===== config.mk =====
export PLATFORM = ihp-sg13g2
export DESIGN_NAME = inha_key_event_encoder
export DESIGN_NICKNAME = d
export VERILOG_FILES = /design/src/rtl/inha_key_pkg.sv /design/src/rtl/inha_key_debounce.sv /design/src/rtl/inha_key_event_encoder.sv
export SDC_FILE = /design/constraint.sdc
export NUM_CORES = 1
export LEC_CHECK = 0
export ABC_AREA = 1
export BUFFER_PORTS_ARGS = -buffer_cell sg13g2_buf_1
export CAP_MARGIN = 20
export CORE_UTILIZATION = 39
export CTS_BUF_LIST = sg13g2_buf_16
export DETAILED_ROUTE_END_ITERATION = 8
export PLACE_DENSITY = 0.58
export SETUP_SLACK_MARGIN = 0.1
export SYNTH_ARGS = -nofsm -noshare
export SYNTH_HDL_FRONTEND = slang
export SYNTH_SLANG_ARGS = --single-unit

===== constraint.sdc =====
create_clock -name clk -period 1.75 [get_ports clk]
set_input_delay 0.175 -clock clk [delete_from_list [all_inputs] [get_ports clk]]
set_output_delay 0.175 -clock clk [all_outputs]
set_load 0.05 [all_outputs]

===== src/rtl/inha_key_pkg.sv =====
// inha_key_pkg
//   Shared types and constants for the inha key event encoder.
//   - NUM_KEYS  : number of key inputs handled by the encoder
//   - ev_code_t : 3-bit event code, equal to the key index
//   Optional feature macro used by the encoder files: KEY_REPEAT_EN
package inha_key_pkg;

   localparam int NUM_KEYS = 8;

   typedef enum logic [2:0] {
      KEY_L   = 3'd0,
      KEY_R   = 3'd1,
      KEY_U   = 3'd2,
      KEY_D   = 3'd3,
      KEY_SW0 = 3'd4,
      KEY_SW1 = 3'd5,
      KEY_SW2 = 3'd6,
      KEY_SW3 = 3'd7
   } ev_code_t;

   // Event code for a key index (index and code are the same number).
   function automatic ev_code_t key_to_code(input logic [2:0] idx);
      return ev_code_t'(idx);
   endfunction

endpackage


===== src/rtl/inha_key_debounce.sv =====
// inha_key_debounce
//   One key's input path: 2-flop synchroniser on the inverted raw input,
//   a debounce counter, press detection and (with KEY_REPEAT_EN defined)
//   an auto-repeat counter.
//   Parameters:
//     DB_CYCLES      consecutive differing samples before the level flips (>=1)
//     REPEAT_CYCLES  edges held per repeat pulse (only with KEY_REPEAT_EN)
//   Ports:
//     clk    in   system clock, rising edge
//     rst    in   asynchronous active-high reset
//     key_n  in   raw active-low key
//     level  out  debounced level, 1 = pressed
//     press  out  one-cycle pulse the cycle after level rises
//     rpt    out  one-cycle repeat pulse while held (constant 0 without KEY_REPEAT_EN)
//   Configuration macro: KEY_REPEAT_EN
module inha_key_debounce #(
   parameter int DB_CYCLES = 1
`ifdef KEY_REPEAT_EN
   ,
   parameter int REPEAT_CYCLES = 16
`endif
) (
   input  logic clk,
   input  logic rst,
   input  logic key_n,
   output logic level,
   output logic press,
   output logic rpt
);

   localparam int CW = (DB_CYCLES > 1) ? $clog2(DB_CYCLES) : 1;

   logic          sync1;
   logic          sync2;
   logic          level_q;
   logic          level_d;
   logic [CW-1:0] db_cnt;

   // Sync flops reset to "released" so a key held through reset still
   // produces a rising level and hence one press.
   always_ff @(posedge clk or posedge rst) begin
      if (rst) begin
         sync1   <= 1'b0;
         sync2   <= 1'b0;
         level_q <= 1'b0;
         level_d <= 1'b0;
         db_cnt  <= '0;
      end else begin
         sync1   <= ~key_n;
         sync2   <= sync1;
         level_d <= level_q;
         if (sync2 != level_q) begin
            if (db_cnt == CW'(DB_CYCLES - 1)) begin
               level_q <= sync2;
               db_cnt  <= '0;
            end else begin
               db_cnt <= db_cnt + 1'b1;
            end
         end else begin
            db_cnt <= '0;
         end
      end
   end

   assign level = level_q;
   // Registered copy of the level makes the press a single-cycle pulse.
   assign press = level_q & ~level_d;

`ifdef KEY_REPEAT_EN
   localparam int RW = (REPEAT_CYCLES > 1) ? $clog2(REPEAT_CYCLES) : 1;

   logic [RW-1:0] rep_cnt;
   logic          rep_hit;

   assign rep_hit = (rep_cnt == RW'(REPEAT_CYCLES - 1));

   // Counts edges spent pressed; wraps on every REPEAT_CYCLES-th edge.
   always_ff @(posedge clk or posedge rst) begin
      if (rst) begin
         rep_cnt <= '0;
      end else if (!level_q || rep_hit) begin
         rep_cnt <= '0;
      end else begin
         rep_cnt <= rep_cnt + 1'b1;
      end
   end

   assign rpt = level_q & rep_hit;
`else
   assign rpt = 1'b0;
`endif

endmodule


===== src/rtl/inha_key_event_encoder.sv =====
// inha_key_event_encoder
//   Input front end for the inha game core. Debounces the 4 push-buttons
//   and 4 switches, turns each press into a 3-bit event code, and queues
//   the codes in a first-word-fall-through FIFO.
//   Parameters:
//     DB_CYCLES      debounce length in samples (>=1)
//     FIFO_DEPTH     event FIFO entries (power of 2, >=2)
//     REPEAT_CYCLES  auto-repeat period (only with KEY_REPEAT_EN)
//   Ports:
//     clk        in   system clock, rising edge
//     rst        in   asynchronous active-high reset
//     key_n      in   [7:0] raw active-low keys: L,R,U,D,SW0..SW3
//     ev_valid   out  FIFO head holds an event
//     ev_code    out  [2:0] head event code (key index), 0 when empty
//     ev_ready   in   consumer accepts the head this cycle
//     key_level  out  [7:0] debounced levels, 1 = pressed
//     overflow   out  sticky, a press was lost; cleared by rst only
//   Handshake: an event transfers on every rising edge where ev_valid and
//   ev_ready are both 1; ev_code is stable while ev_valid is held; ev_ready
//   while ev_valid is 0 has no effect.
//   Configuration macro: KEY_REPEAT_EN
module inha_key_event_encoder
   import inha_key_pkg::*;
#(
   parameter int DB_CYCLES  = 1,
   parameter int FIFO_DEPTH = 4
`ifdef KEY_REPEAT_EN
   ,
   parameter int REPEAT_CYCLES = 16
`endif
) (
   input  logic                clk,
   input  logic                rst,
   input  logic [NUM_KEYS-1:0] key_n,
   output logic                ev_valid,
   output logic [2:0]          ev_code,
   input  logic                ev_ready,
   output logic [NUM_KEYS-1:0] key_level,
   output logic                overflow
);

   localparam int AW = $clog2(FIFO_DEPTH);

   logic [NUM_KEYS-1:0] press;
   logic [NUM_KEYS-1:0] rpt;
   logic [NUM_KEYS-1:0] pending;
   logic [NUM_KEYS-1:0] clr_mask;

   ev_code_t            mem [FIFO_DEPTH];
   logic [AW:0]         wr_ptr;
   logic [AW:0]         rd_ptr;
   logic [AW:0]         count;
   logic                full;
   logic                pop;
   logic                push;
   logic                grant_valid;
   ev_code_t            grant_idx;

   for (genvar i = 0; i < NUM_KEYS; i++) begin : g_key
      inha_key_debounce #(
         .DB_CYCLES     (DB_CYCLES)
`ifdef KEY_REPEAT_EN
         ,
         .REPEAT_CYCLES (REPEAT_CYCLES)
`endif
      ) u_db (
         .clk   (clk),
         .rst   (rst),
         .key_n (key_n[i]),
         .level (key_level[i]),
         .press (press[i]),
         .rpt   (rpt[i])
      );
   end

   // Lowest-index pending bit wins: scan downward so lower indices override.
   always_comb begin
      grant_valid = 1'b0;
      grant_idx   = KEY_L;
      for (int i = NUM_KEYS - 1; i >= 0; i--) begin
         if (pending[i]) begin
            grant_valid = 1'b1;
            grant_idx   = key_to_code(3'(i));
         end
      end
   end

   assign count    = wr_ptr - rd_ptr;
   assign full     = (count == (AW + 1)'(FIFO_DEPTH));
   assign ev_valid = (count != '0);
   assign pop      = ev_valid & ev_ready;
   // A pop frees the slot on the same edge, so a full FIFO can still accept.
   assign push     = grant_valid & (~full | pop);
   assign clr_mask = push ? (NUM_KEYS'(1) << grant_idx) : '0;
   assign ev_code  = ev_valid ? mem[rd_ptr[AW-1:0]] : KEY_L;

   always_ff @(posedge clk or posedge rst) begin
      if (rst) begin
         wr_ptr   <= '0;
         rd_ptr   <= '0;
         pending  <= '0;
         overflow <= 1'b0;
      end else begin
         if (push) wr_ptr <= wr_ptr + 1'b1;
         if (pop)  rd_ptr <= rd_ptr + 1'b1;
         pending <= (pending & ~clr_mask) | press | rpt;
         // A press onto a bit that is not leaving this edge is a lost event.
         // Repeats merge silently and never count as loss.
         if (|(press & pending & ~clr_mask)) overflow <= 1'b1;
      end
   end

   // Storage needs no reset: the pointers define which entries are live.
   always_ff @(posedge clk) begin
      if (push) mem[wr_ptr[AW-1:0]] <= grant_idx;
   end

endmodule


-- After elaboration in Yosys (flattened, before gate mapping)
Memory sizes are Yosys's and may differ from the RTL's.
Cells that the tools add are included.
- register bits: 55
- memory bits (writable): 12
- bits of input ports: 11
- word-level logic and storage cells: 153
- memories: 1
- add/subtract/negate cells: 11
- eq/ne operators: 9
- shift operators: 1
- muxes and demuxes: 36
- bitwise operators: 41
- reduce and logical (&&, ||, !) cells: 10
- memory list (name ; words ; bits a word ; read ports ; clocked after Yosys merged registers in ; wr ports ; line ; RTL):
    mem ; 4 ; 3 ; 1 ; 0 ; 1 ; inha_key_event_encoder.sv:49 ; ev_code_t mem [FIFO_DEPTH];
- operators by type and width (operator ; number):
    $mux W3 ; 9
    $mux W1 ; 26
    $not A1 Y1 ; 25
    $and A8 B8 Y8 ; 3
    $reduce_and A2 Y1 ; 8
    $and A1 B1 Y1 ; 10
    $add A1 B1 Y1 const B ; 8
    $mux W8 ; 1
    $ne A1 B1 Y1 ; 8
    $not A8 Y8 ; 1
    $or A8 B8 Y8 ; 1
    $reduce_or A8 Y1 ; 1
    $shl A1 B3 Y8 const A ; 1
    $add A3 B1 Y3 const B ; 2
    $eq A3 B3 Y1 const B ; 1
    $reduce_bool A3 Y1 ; 1
    $sub A3 B3 Y3 ; 1
    $or A1 B1 Y1 ; 1

-- Longest topological paths before layout
Gate-level depths: netlist (run 1).
- depth after elaboration: 13
- mapped depth: 13

-- Hierarchy
A second synthesis (run 1) with hierarchy kept.
- cell total of the unflattened synthesis: 263
- area, all modules: 4639.3 µm²
- by module, submodules not included (module ; instances ; cells each ; area an instance (µm²) ; sequential area each (µm²)):
    inha_key_event_encoder ; 1 ; 175 ; 2665.2 ; 1322.7
    inha_key_debounce ; 8 ; 11 ; 246.8 ; 196.0

-- Worst setup path after synthesis (run 1)
Ideal clock, no wire load.
- path kind: reg-to-output
- from: register wr_ptr[1]
- to: output ev_code[0]
- data arrival time: 1.331 ns
- path slack: 0.244 ns
- stages on the path, launching flop included: 9
- path buffers: 0
- path through: dfrbpq_1 inv_8 nand2_2 nand2_2 inv_1 nand4_1 inv_1 a21o_1 inv_1
- cells in the longest elaborated chain, start to end: 3
- ends and longest elaborated chain (element ; line ; RTL):
    from (decl) ; inha_key_event_encoder.sv:50 ; logic [AW:0] wr_ptr;
    from (signal assigned) ; inha_key_event_encoder.sv:104 ; if (push) wr_ptr <= wr_ptr + 1'b1;
    $sub A3 B3 Y3 ; inha_key_event_encoder.sv:88 ; assign count = wr_ptr - rd_ptr;
    $reduce_bool A3 Y1 ; inha_key_event_encoder.sv:90 ; assign ev_valid = (count != '0);
    named net ev_valid ; inha_key_event_encoder.sv:35 ; output logic ev_valid,
    $mux W3 ; inha_key_event_encoder.sv:95 ; assign ev_code = ev_valid ? mem[rd_ptr[AW-1:0]] : KEY_L;
    to (decl) ; inha_key_event_encoder.sv:36 ; output logic [2:0] ev_code,
The timed path passes the listed nets, and every way through them passes these cells.

-- Worst setup path after layout (run 1)
- from: register wr_ptr[1]
- to: output ev_code[0]
- cells in the longest elaborated chain, start to end: 3
- ends and longest elaborated chain (element ; line):
    $sub A3 B3 Y3 ; inha_key_event_encoder.sv:88
    $reduce_bool A3 Y1 ; inha_key_event_encoder.sv:90
    $mux W3 ; inha_key_event_encoder.sv:95
No other way between the ends.

==> results of run 1 <==
## metrics by stage
step / area (um2) / cells / hold slack (ns) / utilization / setup WS [ns]
2_1_floorplan: 4490 / 248 / 0.184 / - / 0.244
3_3_place_gp: 4590 / 262 / 0.184 / 0.426 / 0.429
3_5_place_dp: 4590 / 262 / 0.184 / 0.426 / 0.405
4_1_cts: 5390 / 284 / 0.0466 / 0.500 / 0.270
5_1_grt: 5390 / 284 / 0.0504 / 0.500 / 0.175
6_report: 5390 / 284 / 0.0684 / 0.500 / 0.284
## registers in the layout, indices dropped and copies added, names as in the netlist
name / count
rd_ptr: 3
g_key.u_db.level_d: 8
mem: 12
wr_ptr: 3
g_key.u_db.sync1: 8
g_key.u_db.level: 8
overflow: 1
pending: 8
g_key.u_db.sync2: 8
## worst paths after layout
kind | startpoint | cells after the start | endpoint
setup reg to reg | pending[0]$_DFF_PP0_ | 10 | overflow$_DFFE_PP0P_
min in group asynchronous | rst | 2 | g_key[6].u_db.sync2$_DFF_PP0_
hold / removal | key_n[4] | 2 | g_key[4].u_db.sync1$_DFF_PP0_
hold reg to reg | g_key[5].u_db.sync2$_DFF_PP0_ | 0 | g_key[5].u_db.level$_DFFE_PP0P_
setup / recovery | wr_ptr[1]$_DFFE_PP0P_ | 9 | ev_code[0]
max in group asynchronous | rst | 4 | g_key[4].u_db.level_d$_DFF_PP0_
## routing by layer
metal,vias to the layer above,global-route usage,part of all wire
Metal2,670,0.118,0.54
Metal1,869,-,-
Metal4,0,0.00163,0.025
Metal5,-,0,0
Metal3,26,0.0701,0.44
## logic make-up (layout without fill, tap and decap cells)
kind of cell    Yosys count  count (layout)  share of synthesized area
buf+inv                  49              85                     0.0716
compound gates           33              33                     0.0749
flops                    59              59                      0.656
xor+xnor                  6               6                     0.0198
other cells               1              12                    0.00165
simple gates             89              89                      0.177
## cell usage after synthesis (all sizes together)
library cell   n  share of area
dfrbpq        59           0.66
inv           33          0.045
nand2         28          0.053
nor2          27          0.047
buf           16          0.026
a21oi         15          0.031
nand3         11          0.023
nand2b         8          0.016
o21ai          8          0.016
a21o           7          0.020
nor2b          7          0.014
nor3           6          0.017
xnor2          4          0.013
a22oi          3         0.0074
xor2           2         0.0066
nand3b         1         0.0029
nand4          1         0.0025
tiehi          1         0.0016
## area by class of cell
type	count	area [um2]	share of cell area
flip-flops and latches	59	2890	0.536
clock inverters	5	27.2	0.00505
multi-input cells	128	1200	0.222
tie cells	12	87.1	0.0162
inverters	33	200	0.0370
clock buffers	17	771	0.143
repair buffers	30	218	0.0404
## worst max-delay path: cells and delay by family, from the launching register on
kind / cells / cell delay, ns
buffers and inverters: 5 / 0.40
AND/OR/NAND/NOR: 3 / 0.29
flip-flops: 1 / 0.28
AO/OA/AOI/OAI: 1 / 0.09
## power by group
part	switching (uW)	internal, uW
clock	492	1410
sequential	146	2190
combinational	678	352
total	1320	3950
==> run metrics, run 1 <==
Worst Skew between 0.006 and 0.007 ns; fraction of layout cells with a size suffix above 1 0.130; DRC viols 0; initial antenna violation count 0; core box area 10800 um2; hold buffers post-CTS 0; DR WL Metal3 2.59 mm; critical path, cell by cell inv_8 -> nand2_2 -> nand2_2 -> inv_1 -> nand4_1 -> inv_1 -> a21o_1 -> inv_1 -> buf_1; # Taps 0; CTS Sinks 59; flop and latch count out of synthesis 59; Slew headroom 0.907; Seq/Total Area, Yosys 0.656; VDD IR-drop max 10.2 mV; DRT Pass-1 Iters 4; critical path endpoint category output port; Final Wtd Congestion around 0.47; largest net degree at the start of global routing 17; status complete, but fails checks; total number of vias 1565; Pwr Density ~980 nW/um2; min-delay worst type input port to flip-flop; Final Hold Fails 0; post-synthesis instance area around 4400 um2; starting density of the core 0.409; RSZ-0062 raised after global routing no; cell mode on critical path inv_1; fmax 682 MHz; Final Setup Violations 0; vias in the first global route 1611; Slew @ Worst Pin 0.234 ns; drt first-iter violations 76; Tot Pwr 5270 uW; cell with the largest stage delay on the worst path dfrbpq_1; startpoint types flip-flop; Ys Warns 1; clock root cell buf_16; crit-path max FO 4; filler cell count 611; DP HPWL 4.34 mm; latest clock arrival within the worst-skew pair roughly 0.21 ns; Area Overhead vs Synth 22.2%; most common cell after layout, fill and taps aside dfrbpq_1; Metal4 WL post-DR 145 um; diodes inserted 0; Vias/cell 5.51; crit path kind flip-flop to output port; Die Area 20000 um2; Final Max Tran Viols 0; post-CTS sizing 0; Mapped Cells roughly 240; CP arrival 1.29 ns; WL final 5.89 mm; Yosys cell types 23; final net count 292; Avg Cell Area, Syn 18.6 um2; row count 27; I/O Buffers 23; die height 141 um; routed len/inst 20.8 um; total track usage 0.0460; Metal2 WL 3.16 mm; number of buffers created by CTS 17; failing checks fanout limit; CTS tree built; CP max stage delay 0.28 ns; Max-Cap Viols 0; pins over their fanout limit 1; first-pass GRT wire length 9.65 mm; H-tree Lvls 4; chip width 141 um; Setup Fix Bufs, Post-CTS 0; Lkg Pwr 0.374 uW; Post-DRT Antenna Nets 0; commonest non-fill, non-tap cells in the layout dfrbpq_1, inv_1, buf_1, nor2_1, nand2_1; critical path required time ~1.6 ns; clock tree buffer depth 2; Remaining Overflow, GRT 0; Clock transition at path regs 0.02 ns; Min Clock Period, post-route 1.47 ns; reg2reg setup slack roughly 0.41 ns; Final Cycle Share 0.837; total I/O pin count 24; Setup TNS 0 ns
(Power assumes the default switching activity.)
==> inputs of run 2 (changes only) <==
- PLACE_DENSITY: 0.58 -> 0.61
- clock period: 1.75 -> 1.2 ns (I/O delays scaled with it)
==> run 2 against run 1 <==
  * Critical path type is now flip-flop to flip-flop
  * Clock skew increased by 0.0041 ns
  * Critical endpoint is now mem[1][2]$_DFFE_PP_
  * The flow finishes with violations (fanout limit, setup timing)
  * Final cell count increased by 20%
  * Power increased by 64%
  * Count of clock-buffer cells in the layout unchanged
  * Critical path depth increased by 4
  * Non-clock buffer count increased by 48
==> run metrics, run 2 (synthesized netlist as in run 1, its figures left out) <==
starting density of the core 0.409; Slew headroom 0.908; startpoint types flip-flop; Worst Setup Slack, final -0.0127 ns; fraction of layout cells with a size suffix above 1 0.258; vias in the first global route about 1.8k; Metal2 WL 3.82 mm; fmax 825 MHz; number of flip-flops in the largest register 12; clock tree buffer depth 2; DR WL Metal3 2.76 mm; r2r worst-path depth 13; placed cell count 281; WL final about 6.7 mm; largest net degree at the start of global routing 17; Final Cell Area a little over 6000 um2; Min Clock Period, post-route 1.21 ns; Fin Hold WS about 0.018 ns; diodes inserted 0; die height 141 um; cell mode on critical path nand2_2; CP max stage delay 0.22 ns; Remaining Overflow, GRT 0; Final Max Tran Viols 0; latest clock arrival within the worst-skew pair 0.21 ns; reg2reg setup slack -0.01 ns; initial antenna violation count 0; Area Overhead vs Synth 38.2%; first-pass GRT wire length 10.7 mm; number of buffers created by CTS 17; cell with the largest stage delay on the worst path dfrbpq_2; critical path, cell by cell inv_8 -> nand2_2 -> nand2_2 -> buf_1 -> nand3_1 -> nand2_2 -> nand2_2 -> nand2_2 -> nor2_2 -> inv_2 -> nor2_2 -> buf_1 -> a21oi_1; pins over their fanout limit 1; final net count 340; crit path kind flip-flop to flip-flop; VDD IR-drop max 13.1 mV; drt first-iter violations about 90; final core occ 0.565; status complete, but fails checks; DRT Pass-1 Iters 4; CP arrival 1.30 ns; chip width 141 um; Min-Delay Endpoint g_key[7].u_db.sync1$_DFF_PP0_; H-tree Lvls 4; most common cell after layout, fill and taps aside buf_1; Final Cycle Share 1.01; Die Area approximately 20000 um2; Final Hold Fails 0; row count 27; Post-DRT Antenna Nets 0; clock root cell buf_16; dpl cell area 4760 um2; Tot Pwr 8630 uW; Vias/cell 5.06; Hold Path Depth 2; Worst Skew 0.0107 ns; worst setup path start wr_ptr[1]$_DFFE_PP0P_; Worst R2R End mem[1][2]$_DFFE_PP_; total I/O pin count 24; critical path endpoint category flip-flop; # Taps 0; Final Setup Violations 2; Layout Cells excl Fill 341; routed len/inst slightly below 20 um; DRC viols 0; Max-Cap Viols 0; worst r2r src wr_ptr[1]$_DFFE_PP0P_; Clock transition at path regs 0.02 ns; RSZ-0062 raised after global routing yes; CTS tree built; Final Wtd Congestion between 0.4 and 0.5; CTS Sinks 59; Pwr Density approximately 1400 nW/um2; Metal4 WL post-DR 123 um; commonest non-fill, non-tap cells in the layout buf_1, dfrbpq_1, inv_1, buf_16, nor2_2; Slew @ Worst Pin roughly 0.23 ns; I/O Buffers 23; core box area between 10000 and 15000 um2; critical path required time 1.29 ns; filler cell count 573; min-delay src key_n[7]; failing checks fanout limit, setup timing; crit-path max FO 6; min-delay worst type input port to flip-flop; Lkg Pwr around 0.34 uW; total track usage 0.0497; total number of vias 1727; DP HPWL 4.48 mm
==> run 2: cell count changes in the layout (fill, tap and decap cells not counted), sizes merged <==
cell,previous run,this run
buf,47,89
inv,38,47
dlygate4sd3,0,6
==> run 2: worst max-delay path: cells and delay by family (launching register included) <==
family	cells	cell delay, ns
AO/OA/AOI/OAI	1	0.06
AND/OR/NAND/NOR	8	0.53
buffers and inverters	4	0.27
flip-flops	1	0.22
==> run 2: power breakdown <==
group          total, uW  internal, uW  switching, uW
sequential          3400          3210            191
clock               2840          2070            763
combinational       2390          1100           1290
total               8630          6390           2240
==> run 2: worst max path at each step <==
stage / endpoint / slack [ns] / cells past startpoint
global route: mem[1][0]$_DFFE_PP_ / -0.12 / 13
finish: mem[1][2]$_DFFE_PP_ / -0.01 / 13
detailed placement: wr_ptr[2]$_DFFE_PP0P_ / -0.01 / 11
floorplan: ev_code[0] / -0.17 / 8
global placement: wr_ptr[2]$_DFFE_PP0P_ / -0.002 / 11
CTS: ev_code[1] / -0.01 / 9
==> run 2: metal layers <==
layer   share of wire  up-vias  track usage
Metal1              -      963            -
Metal2           0.57      746        0.122
Metal3           0.41       18       0.0799
Metal4          0.018        0      0.00117
Metal5              0        -            0
==> run 2: what timing repair did <==
| item | CTS | global route |
|---|---|---|
| setup endpoints to repair | 19 | 27 |
| endpoints found under the hold margin | 3 | 3 |
| pin swaps | 14 | 15 |
| resized for setup | 30 | 15 |
| setup buffers | 16 | 7 |
| hold buffers | 3 | 3 |
==> run 2: layout make-up <==
type | instances | area, um2 | share of cell area
flip-flops and latches | 59 | 2900 | 0.476
clock buffers | 17 | 771 | 0.127
tie cells | 12 | 87.1 | 0.0143
clock inverters | 14 | 76.2 | 0.0125
repair buffers | 78 | 751 | 0.123
inverters | 33 | 223 | 0.0366
multi-input cells | 128 | 1280 | 0.211
==> run 2: metrics by stage <==
| stage | setup TNS (ns) | setup slack (ns) |
|---|---|---|
| floorplan | -0.895 | -0.167 |
| global placement | -0.00174 | -0.00174 |
| detailed placement | -0.0156 | -0.0146 |
| global route | -1.63 | -0.121 |
| CTS | -0.0325 | -0.0125 |
| finish | -0.0166 | -0.0127 |
==> inputs of run 3 (changes only) <==
- ABC_AREA: 1 -> not set
- MAX_ROUTING_LAYER: not set -> Metal4
==> run 3 against run 2 <==
  * The run ends with fanout limit unresolved
  * Register-to-register slack better by 0.11 ns
  * Clock skew down 0.0014 ns
  * Maximum frequency rose by 10%
  * Worst hold slack gained 0.0036 ns
  * Die area down 1.3%
  * Synthesized cell count fell by 20%
  * Via count shrank 17%
  * Largest cell class unchanged
  * Setup slack improved by 0.11 ns
  * Critical path type unchanged
  * Largest power group unchanged
  * Core utilization fell by 2.9 points
  * Critical path depth shrank 7
  * Count of clock-buffer cells in the layout unchanged
==> run metrics, run 3 <==
Worst Skew 0.00927 ns; critical path required time approximately 1.3 ns; I/O Buffers 23; Synth area leaders dfrbpq_1, mux2_1, o21ai_1, buf_1, mux4_1; fraction of layout cells with a size suffix above 1 0.160; most common cell after layout, fill and taps aside dfrbpq_1; clock tree buffer depth 2; Area Overhead vs Synth 32.8%; drt first-iter violations 29; core box area 10700 um2; Mapped Cells 190; cell accounting for the most synthesized area dfrbpq_1; diodes inserted 0; largest net degree at the start of global routing 17; Max-Cap Viols 0; CTS tree built; Tot Pwr 7890 uW; Yosys cell types 27; CP arrival about 1.2 ns; Final Wtd Congestion 0.565; Final Cycle Share 0.917; cell with the largest stage delay on the worst path dfrbpq_2; row count 27; number of buffers created by CTS 17; routed len/inst roughly 21 um; Ys Warns 1; Pwr Density ~1400 nW/um2; CP max stage delay around 0.19 ns; Yosys top cell area share 0.667; crit path kind flip-flop to flip-flop; number of flip-flops in the largest register 12; commonest non-fill, non-tap cells in the layout dfrbpq_1, buf_1, inv_1, buf_16, o21ai_1; latest clock arrival within the worst-skew pair around 0.21 ns; Remaining Overflow, GRT 0; final core occ 0.536; min-delay worst type input port to flip-flop; Slew headroom 0.906; total track usage 0.0648; DRC viols 0; Lkg Pwr between 0.3 and 0.4 uW; reg2reg setup slack between 0.09 and 0.1 ns; chip width 140 um; Final Setup Violations 0; Final Max Tran Viols 0; status complete, but fails checks; VDD IR-drop max approximately 14 mV; Slew @ Worst Pin 0.235 ns; Setup TNS 0 ns; Vias/cell 5.13; DRT Pass-1 Iters 4; Avg Cell Area, Syn 22.8 um2; flop and latch count out of synthesis 59; RSZ-0062 raised after global routing yes; Final Hold Fails 0; critical path endpoint category flip-flop; post-synthesis instance area 4330 um2; Clock transition at path regs about 0.020 ns; critical path, cell by cell xor2_1 -> nor4_2 -> buf_2 -> nand3b_1 -> a221oi_1 -> nand4_1; fmax 909 MHz; crit-path max FO 4; CTS Sinks 59; Min Clock Period, post-route 1.10 ns; failing checks fanout limit; initial antenna violation count 0; clock root cell buf_16; synth cell count leaders dfrbpq_1, inv_1, buf_1; Seq/Total Area, Yosys 0.667; Fin Hold WS around 0.021 ns; vias in the first global route between 1.5k and 2k; most instantiated library cell after synthesis dfrbpq_1; WL final 5.85 mm; first-pass GRT wire length 9.94 mm; Synth Flop Type dfrbpq_1; total number of vias around 1.4k; DP HPWL about 4 mm; startpoint types flip-flop; H-tree Lvls 4; Post-DRT Antenna Nets 0; final net count 279; total I/O pin count 24; starting density of the core 0.404; Die Area 19700 um2; # Taps 0; die height 140 um; pins over their fanout limit 1
run 3: changes by cell type in the layout (fill, tap and decap cells not counted), moves of 7 or more:
| cell | change |
|---|---|
| nand2_2 | -13 |
| nor2_2 | -15 |
| buf_1 | -9 |
| mux2_1 | +12 |
| a21oi_1 | -11 |
| nand2_1 | -10 |
| a21o_1 | -7 |
| nand3_1 | -9 |
| inv_2 | -7 |
run 3: worst max-delay path: cells and delay by family (launching register included):
kind            cells  cell delay (ns)
simple gates        3             0.34
flops               1             0.19
compound gates      1             0.18
xor+xnor            1             0.14
buf+inv             1             0.11
run 3: final timing paths:
| path | from | to | cells after the start |
|---|---|---|---|
| setup / recovery | rd_ptr[0]$_DFFE_PP0P_ | overflow$_DFFE_PP0P_ | 6 |
| hold / removal | key_n[5] | g_key[5].u_db.sync1$_DFF_PP0_ | 2 |
| setup reg to reg | rd_ptr[0]$_DFFE_PP0P_ | overflow$_DFFE_PP0P_ | 6 |
| hold reg to reg | g_key[3].u_db.sync2$_DFF_PP0_ | g_key[3].u_db.level$_DFFE_PP0P_ | 0 |
| max in group asynchronous | rst | rd_ptr[1]$_DFFE_PP0P_ | 4 |
| min in group asynchronous | rst | g_key[6].u_db.level_d$_DFF_PP0_ | 2 |
run 3: logic make-up after synthesis:
family          synth area share
mux                       0.0766
xor+xnor                  0.0302
buf+inv                   0.0678
compound gates            0.0436
other cells              0.00168
simple gates               0.113
flops                      0.667
run 3: layout make-up:
type	instances	area, um2
multi-input cells	92	1160
clock buffers	17	771
inverters	20	123
clock inverters	15	81.6
fillers	566	4980
repair buffers	66	628
flip-flops and latches	59	2900
tie cells	12	87.1
run 3: power breakdown:
| group | internal, uW | switching [uW] |
|---|---|---|
| Clock | 2080 | 751 |
| Sequential | 3180 | 156 |
| Combinational | 893 | 839 |
run 3: stage by stage:
stage	cells	cell area (um2)	setup slack, ns
2_1_floorplan	201	4420	0.0638
3_3_place_gp	228	4580	0.0465
3_5_place_dp	228	4580	0.0581
4_1_cts	271	5560	0.0909
5_1_grt	281	5750	0.0141
6_report	281	5750	0.0997
run 3: metal layers:
metal,GRT usage,wire length (um)
Metal5,-,0
Metal4,0,20
Metal3,0.0745,2620
Metal2,0.117,3210
run 3: repair_timing:
action	CTS	global route
hold buffers	2	4
hold endpoints to repair	2	4
resized for setup	8	18
pin swaps	3	14
setup buffers	9	6
endpoints found under the setup margin	16	21
